File: config.mk
export PLATFORM = asap7
export DESIGN_NAME = pc_sequencer
export DESIGN_NICKNAME = d
export VERILOG_FILES = /design/src/rtl/pc_sequencer.sv
export SDC_FILE = /design/constraint.sdc
export NUM_CORES = 1
export LEC_CHECK = 0
export BUFFER_PORTS_ARGS = -buffer_cell BUFx2_ASAP7_75t_R
export CAP_MARGIN = 0
export CORE_MARGIN = 0.5
export CORE_UTILIZATION = 45
export CORNER = BC
export DETAILED_ROUTE_END_ITERATION = 12
export PLACE_DENSITY_LB_ADDON = 0.05
export SLEW_MARGIN = 20
export SYNTH_ARGS = -nofsm -noshare
export SYNTH_HDL_FRONTEND = slang
export SYNTH_SLANG_ARGS = --single-unit
File: constraint.sdc
# times in ps, capacitances in fF
create_clock -name clk -period 230 [get_ports clk]
set_input_delay 46 -clock clk [delete_from_list [all_inputs] [get_ports clk]]
set_output_delay 46 -clock clk [all_outputs]
set_load 2 [all_outputs]
File: src/rtl/pc_sequencer.sv
// pc_sequencer: program counter with increment, branch, and call/return through a LIFO return stack.
module pc_sequencer #(
  parameter int PC_WIDTH = 5,
  parameter int STACK_DEPTH = 4,
  parameter logic [PC_WIDTH-1:0] RESET_VECTOR = '0,
  localparam int DW = $clog2(STACK_DEPTH + 1),
  localparam int AW = STACK_DEPTH > 1 ? $clog2(STACK_DEPTH) : 1
) (
  input  logic                clk,
  input  logic                reset,
  input  logic                control,
  input  logic [PC_WIDTH-1:0] target,
  input  logic                doBranch,
  input  logic                doCall,
  input  logic                doReturn,
  output logic [PC_WIDTH-1:0] pc,
  output logic [DW-1:0]       depth,
  output logic                stack_empty,
  output logic                stack_full,
  output logic                overflow_err,
  output logic                underflow_err
);
  logic [PC_WIDTH-1:0] stack [STACK_DEPTH];
  logic [PC_WIDTH-1:0] pc_inc, pc_nxt;
  logic [DW-1:0] depth_dec, depth_nxt;
  logic push, pop, ovf, unf;
  assign pc_inc = pc + 1'b1;
  assign depth_dec = depth - 1'b1;
  assign stack_empty = depth == '0;
  assign stack_full = depth == DW'(STACK_DEPTH);
  always_comb begin
    pop  = control & doReturn & ~stack_empty;
    unf  = control & doReturn & stack_empty;
    push = control & ~doReturn & doCall & ~stack_full;
    ovf  = control & ~doReturn & doCall & stack_full;
    pc_nxt = !control ? pc :
             pop ? stack[depth_dec[AW-1:0]] :
             push ? target :
             (doReturn | doCall) ? pc_inc :
             doBranch ? target : pc_inc;
    depth_nxt = pop ? depth_dec : push ? depth + 1'b1 : depth;
  end
  always_ff @(posedge clk or posedge reset)
    if (reset) begin
      pc <= RESET_VECTOR;
      depth <= '0;
      overflow_err <= 1'b0;
      underflow_err <= 1'b0;
    end else begin
      pc <= pc_nxt;
      depth <= depth_nxt;
      overflow_err <= overflow_err | ovf;
      underflow_err <= underflow_err | unf;
    end
  // Return addresses need no reset: only entries below depth are ever read.
  always_ff @(posedge clk)
    if (push) stack[depth[AW-1:0]] <= pc_inc;
endmodule
==> results of run 1 <==
logic make-up after synthesis:
| family | Yosys count | share of synthesized area, % |
|---|---|---|
| and+or+nand+nor | 64 | 23.6 |
| xor gates and xnor gates | 4 | 2.61 |
| buffers and inverters | 40 | 11.2 |
| AOI/OAI and AO/OA | 53 | 23.2 |
| DFF | 30 | 39.2 |
| other | 1 | 0.178 |
power by group:
group / switching (mW) / internal [mW]
logic: 0.269 / 0.324
clock network: 0.0706 / 0.0522
registers: 0.0806 / 0.351
layer usage:
layer  wire [µm]  track usage [%]  up-vias
M1             -                -      686
M2           201             22.5     1006
M3           229             17.4       90
M4            31             3.01       21
M5            14             2.83        0
M6             0                0        0
M7             0                0        -
registers in the layout, indices dropped and copies added (netlist names):
| signal | cells |
|---|---|
| stack | 20 |
| pc | 5 |
| underflow_err | 1 |
| depth | 3 |
| overflow_err | 1 |
area by class of cell:
| cell class | instances | share of cell area, % |
|---|---|---|
| flip-flops and latches | 30 | 34.6 |
| tie cells | 10 | 1.57 |
| multi-input cells | 121 | 43.7 |
| clock buffers | 7 | 2.10 |
| inverters | 27 | 4.77 |
| repair buffers | 27 | 7.35 |
| clock inverters | 1 | 0.262 |
| well taps | 54 | 5.67 |
synth_stat cells (all sizes together), types with 5 or more instances:
| master | instances | area (µm²) |
|---|---|---|
| DFFASRHQN | 10 | 3.79 |
| INV | 27 | 1.33 |
| AND2 | 6 | 0.525 |
| AO21 | 6 | 0.525 |
| NAND2 | 32 | 2.80 |
| OR3 | 10 | 0.904 |
| AND3 | 6 | 0.554 |
| OA21 | 29 | 2.96 |
| DFFHQN | 20 | 5.83 |
| BUF | 13 | 1.41 |
| OA211 | 11 | 1.28 |
| OR4 | 5 | 0.510 |
worst reg2reg max path, delay by kind of cell (launching register included):
kind                   cells  stage delay, ps
and+or+nand+nor            2              75
DFF                        1              60
buffers and inverters      1              37
AOI/OAI and AO/OA          1              17
cell usage in the layout, fill, tap and decap left out, types with 2 or more instances in the layout:
| cell | instances |
|---|---|
| AND2x2 | 6 |
| DFFASRHQNx1 | 10 |
| INVx2 | 3 |
| OR3x1 | 8 |
| AO221x1 | 3 |
| NOR2x1 | 2 |
| DFFHQNx1 | 20 |
| INVx1 | 23 |
| TIEHIx1 | 10 |
| NAND2x1 | 32 |
| OA21x2 | 29 |
| OAI21x1 | 2 |
| AND3x1 | 4 |
| OR4x1 | 5 |
| XNOR2x2 | 3 |
| OA211x2 | 11 |
| AND3x2 | 2 |
| BUFx2 | 27 |
| OR3x2 | 2 |
| AO21x1 | 6 |
| BUFx3 | 5 |
through the flow:
step	hold WS, ps	util (%)	worst slack [ps]	power [mW]	cell area (µm²)
6_report	18.6	51.9	19.1	1.15	27.8
5_1_grt	18.9	51.9	11.5	1.19	27.8
4_1_cts	18.8	51.9	19.4	1.15	27.8
3_5_place_dp	37.1	50.7	26.0	1.03	27.1
3_3_place_gp	36.7	50.7	27.4	1.03	27.1
2_1_floorplan	35.8	-	52.6	0.963	24.9
final timing paths:
path                       cells after the start           end         start  slack, ps
setup / recovery                               2      depth[0]      depth[0]         19
hold / removal                                 2      depth[0]         reset         19
setup reg to reg                               4   stack[2][2]      depth[0]         32
hold reg to reg                                1  overflow_err  overflow_err         37
max in group asynchronous                      2         pc[2]         reset        197
min in group clk                               3         pc[3]     target[3]         36
==> results.cfg, run 1 <==
[layout]
multi_input_area_um2 = 12.1
layout-drive-gt1-share_pct = 43.0
regArea_um2 = 9.62
nets = 233
num-fill-cells = 306
area_growth_pct = 13.3
n_antenna_cell = 0
layoutNonFillerInstCount = 277

[sta]
maxSlewViolCount = 0
final.setup_skew_ps = 3.64
min_period_ps = 211
setup_viol = 0
tns_ps = 0
fmax_mhz = 4740
relSlewSlack_pct = 78.0
tightest_slew_ps = 70.4
hold_viol = 0
rsz0062_at_grt = no
final.period_utilization_pct = 91.7

[setup_path]
critPathSlowestCell = DFFASRHQNx1
crit_buf_inv = 2
cpLargestDelayFamily = buffers and inverters
critPathKind = reg -> out
path_max_fanout = 11
cp_data_required_time_ps = 184
worstPathCellList = INVx1, BUFx2
startpoint_type = flop
cp-end-kind = primary output
critPathMaxStageDelay_ps = 60
cp.arrival_ps = 165

[detailed_routing]
first_iter_violations = 28
route.detailed.drc = 0
antenna_left = 0
vias = 1803
drt-total-wl_um = 477
via_per_inst = 6.51
drtPass1Iterations = 2
wl_per_cell_um = 1.72

[cts]
path_clk_slew_ps = 23
post_cts_resized = 0
htreeDepth = 2
cts_setup_buffers = 0
cts_buffers = 5
cts_tree = done
ctsHoldBuffers = 0
clock_latency_ps = 38
root_buffer = BUFx2
clockBufferDepth = 2
cts.sink_count = 30

[status]
status = finished clean

[global_route]
grt_pass1_wl_um = 786
globalRouteOverflowTotal = 0
grt_pass1_vias = 1650
grt_usage_pct = 9.35
grt_max_degree = 12

[flow_run]
max-cap-violations = 0

[yosys]
avgSynthCellArea_um2 = 0.128
netlist_area_um2 = 24.5
seq_area_frac_synth_pct = 39.2
syn-instance-count = 192
yosys_warnings = 1
synthDistinctLibCells = 30
ys.flop_type = DFFHQNx1
synth.ff_latch_count = 30
synthArstFlopShare_pct = 33.3

[pwr]
vdd_drop_max_uv = 6280
p_per_area_mw_per_mm2 = 41300
p_leak_nw = 15.9

[floorplanning]
ioPinCount = 23
die_h_um = 8.38
core_um2 = 53.5
initial_core_util_pct = 45.8
die_x_um = 8.38
dieArea_um2 = 70.3
rows = 27

[hold_path]
hold_class = in -> async

[placement]
dpl.hpwl_um = 340
dpl.cell_count = 269
place.gp.congestion = 0.545
port_buffers = 22
No activity file was read; power rests on OpenSTA's default activity.
==> run 2: changes to the inputs <==
Settings changed: ABC_CLOCK_PERIOD_IN_PS set to 210, CTS_BUF_LIST set to BUFx8_ASAP7_75t_R.
Clock period 230 ps to 210 ps, I/O delays scaled along.
==> results.cfg, run 2 (synthesized netlist as in run 1, its figures left out) <==
[floorplanning]
rows = 27
die_x_um = 8.38
dieArea_um2 = 70.3
initial_core_util_pct = 45.8
ioPinCount = 23
die_h_um = 8.38
core_um2 = 53.5

[detailed_routing]
via_per_inst = 6.27
antenna_left = 0
first_iter_violations = 16
drt-total-wl_um = 479
route.detailed.drc = 0
vias = 1744
drtPass1Iterations = 5
wl_per_cell_um = 1.72

[sta]
fmax_mhz = 5150
maxSlewViolCount = 0
final.period_utilization_pct = 92.5
relSlewSlack_pct = 76.1
setup_viol = 0
final.setup_skew_ps = 1.95
rsz0062_at_grt = no
min_period_ps = 194
hold_viol = 0
tns_ps = 0
tightest_slew_ps = 76.3

[cts]
htreeDepth = 2
post_cts_resized = 0
clockBufferDepth = 2
cts.sink_count = 30
cts_tree = done
cts_buffers = 5
ctsHoldBuffers = 0
cts_setup_buffers = 0
root_buffer = BUFx8
path_clk_slew_ps = 10
clock_latency_ps = 36

[setup_path]
cp-end-kind = primary output
worstPathCellList = INVx1, BUFx2
critPathKind = reg -> out
cp_data_required_time_ps = 168
startpoint_type = flop
critPathMaxStageDelay_ps = 54
cp.arrival_ps = 152
critPathSlowestCell = DFFASRHQNx1
crit_buf_inv = 2
path_max_fanout = 11
cpLargestDelayFamily = buffers and inverters

[global_route]
busiest_layer = M2
grtUsagem3_pct = 19.0
grt_use_m2_pct = 20.9
grt_usage_pct = 9.36
grt_pass1_vias = 1629
globalRouteOverflowTotal = 0
grt_pass1_wl_um = 775
m4_usage_pct = 2.77
grt_max_degree = 13

[layout]
nets = 234
final_common_cell = NAND2x1
n_antenna_cell = 0
largest_reg_flops = 20
final_cell_mix = 32 x NAND2x1, 29 x OA21x2, 23 x INVx1, 22 x BUFx2, 20 x DFFHQNx1
num-fill-cells = 310
area_growth_pct = 15.8
layout-drive-gt1-share_pct = 43.3

[hold_path]
hold_class = in -> async

[flow_run]
max-cap-violations = 0

[pwr]
vdd_drop_max_uv = 7360
p_per_area_mw_per_mm2 = 47300
power_mw = 1.34
p_leak_nw = 16.6

[placement]
place.gp.congestion = 0.512
dpl.hpwl_um = 348
port_buffers = 22

[status]
status = finished clean
## run 2: layer usage
metal	wire length [µm]	up-vias
M7	0	-
M6	0	0
M5	15	0
M4	31	21
M3	241	78
M2	190	957
M1	-	688
## run 2: where the power goes
group | leakage, nW | total (mW) | internal [mW] | switching (mW)
registers | 4.00 | 0.472 | 0.387 | 0.0851
logic | 11.6 | 0.654 | 0.355 | 0.299
clock network | 1.01 | 0.219 | 0.134 | 0.0854
total | 16.6 | 1.34 | 0.875 | 0.469
## run 2: cell type report
cell class / instances / area [µm²] / share of cell area [%]
repair buffers: 28 / 2.13 / 7.49
inverters: 27 / 1.33 / 4.67
well taps: 54 / 1.57 / 5.54
clock inverters: 2 / 0.146 / 0.513
multi-input cells: 121 / 12.1 / 42.7
tie cells: 10 / 0.437 / 1.54
clock buffers: 6 / 1.05 / 3.69
flip-flops and latches: 30 / 9.62 / 33.9
## run 2: through the flow
step | cells | util (%) | hold WS, ps | instance area (µm²) | setup slack, ps
6_report | 278 | 53.1 | 19.9 | 28.4 | 15.7
5_1_grt | 278 | 53.1 | 21.8 | 28.4 | 8.81
4_1_cts | 278 | 53.1 | 20.1 | 28.4 | 14.4
3_5_place_dp | 270 | 50.8 | 38.3 | 27.2 | 13.2
3_3_place_gp | 270 | 50.8 | 37.5 | 27.2 | 14.5
2_1_floorplan | 201 | - | 35.8 | 24.9 | 36.6
## run 2: worst paths after layout
path                              start            end  slack, ps  cells past startpoint
max                            depth[0]       depth[0]         16                      2
max reg2reg                    depth[0]    stack[2][1]         27                      4
min                               reset  underflow_err         20                      2
max in group asynchronous         reset   overflow_err        179                      2
min in group clk              target[2]          pc[2]         37                      3
min reg2reg                overflow_err   overflow_err         38                      1
==> run 3: changes to the inputs <==
Settings changed: GPL_TIMING_DRIVEN set to 0, RECOVER_POWER set to 50.
==> results.cfg, run 3 (synthesized netlist as in run 1, its figures left out) <==
[setup_path]
critPathKind = reg -> out
startpoint_type = flop
worstPathCellList = INVx1, AND3x1, BUFx3, BUFx2
path_max_fanout = 5
critPathSlowestCell = DFFASRHQNx1
cp-end-kind = primary output
critPathMaxStageDelay_ps = 48
cp_data_required_time_ps = 168
cp.arrival_ps = 155

[sta]
final.period_utilization_pct = 93.9
tns_ps = 0
min_period_ps = 197
rsz0062_at_grt = no
maxSlewViolCount = 0
final.setup_skew_ps = 1.57
fmax_mhz = 5070
fin_ws_ps = 12.8
relSlewSlack_pct = 79.7
holdWs_ps = 20.4
hold_viol = 0
setup_viol = 0
tightest_slew_ps = 64.9

[layout]
layoutNonFillerInstCount = 284
regArea_um2 = 9.62
utilization_pct = 54.4
layout-drive-gt1-share_pct = 44.3
num-fill-cells = 305
stdcell_area_um2 = 29.1
largest_reg_flops = 20
multi_input_area_um2 = 12.1
nets = 240
n_antenna_cell = 0
final_cell_mix = 32 x NAND2x1, 29 x OA21x2, 27 x BUFx2, 24 x INVx1, 20 x DFFHQNx1
final_common_cell = NAND2x1
area_growth_pct = 18.7

[detailed_routing]
via_per_inst = 6.25
wl_per_cell_um = 1.68
vias = 1775
first_iter_violations = 17
drt-total-wl_um = 477
drtPass1Iterations = 4
route.detailed.drc = 0
antenna_left = 0

[pwr]
power_mw = 1.37
p_sw_mw = 0.467
vdd_drop_max_uv = 8080
p_leak_nw = 17.5
p_per_area_mw_per_mm2 = 46900
seqPwrFrac_pct = 34.0
pwr-share-clk_pct = 15.9
switching_share_pct = 34.2
pwr-share-comb_pct = 50.1
p_int_mw = 0.898

[global_route]
globalRouteOverflowTotal = 0
grt_pass1_wl_um = 774
grt_pass1_vias = 1704
grt_max_degree = 11
grt_usage_pct = 9.14

[status]
status = finished clean

[cts]
cts.sink_count = 30
path_clk_slew_ps = 11
clockBufferDepth = 2
htreeDepth = 2
clock_latency_ps = 35
cts_tree = done
cts_buffers = 5
root_buffer = BUFx8
cts_setup_buffers = 0
post_cts_resized = 0
ctsHoldBuffers = 0

[floorplanning]
core_um2 = 53.5
die_h_um = 8.38
die_x_um = 8.38
dieArea_um2 = 70.3
rows = 27
ioPinCount = 23
initial_core_util_pct = 45.8

[placement]
placed_area_um2 = 28.0
dpl.hpwl_um = 339
port_buffers = 21
dpl.cell_count = 276
place_ws_ps = 25.9
place.gp.congestion = 0.531

[flow_run]
max-cap-violations = 0

[hold_path]
hold_class = in -> async
-- run 3: cell types whose count changed in the layout (fill, tap and decap cells not counted), sizes merged --
cell,previous run,this run
BUF,34,40
-- run 3: power by group through the flow --
stage	Clock, mW	Sequential, mW	Combinational (mW)
finish	0.217	0.465	0.684
global route	0.226	0.470	0.716
CTS	0.219	0.466	0.689
detailed placement	0	0.472	0.686
global placement	0	0.471	0.683
floorplan	0	0.464	0.591
-- run 3: path summary, 6_finish.rpt --
check                        startpoint            to  slack, ps  cells after the start
min in group clk                control      depth[2]         30                      3
hold reg to reg            overflow_err  overflow_err         38                      1
max in group asynchronous         reset         pc[1]        178                      2
setup / recovery               depth[2]    stack_full         13                      4
hold / removal                    reset  overflow_err         20                      2
setup reg to reg               depth[1]   stack[3][3]         26                      6
-- run 3: layout make-up --
cell class / count / share of cell area [%]
tie: 10 / 1.50
timing repair buffer: 21 / 5.26
sequential: 30 / 33.0
clock buffer: 6 / 3.61
clock inverter: 2 / 0.501
inverter: 27 / 4.51
multi-input combinational: 121 / 41.7
buffer: 13 / 4.51
tap: 54 / 5.41
-- run 3: critical path: cells and delay by family (launching register included) --
kind                   cells  cell delay, ps
buffers and inverters      3              50
flip-flops                 1              48
AND/OR/NAND/NOR            1              21
-- run 3: metal layers --
| layer | GRT usage [%] | wire [µm] | vias up |
|---|---|---|---|
| M1 | - | - | 700 |
| M2 | 20.5 | 187 | 963 |
| M3 | 18.9 | 237 | 93 |
| M4 | 2.89 | 40 | 19 |
| M5 | 2.08 | 12 | 0 |
| M6 | 0 | 0 | 0 |
| M7 | 0 | 0 | - |
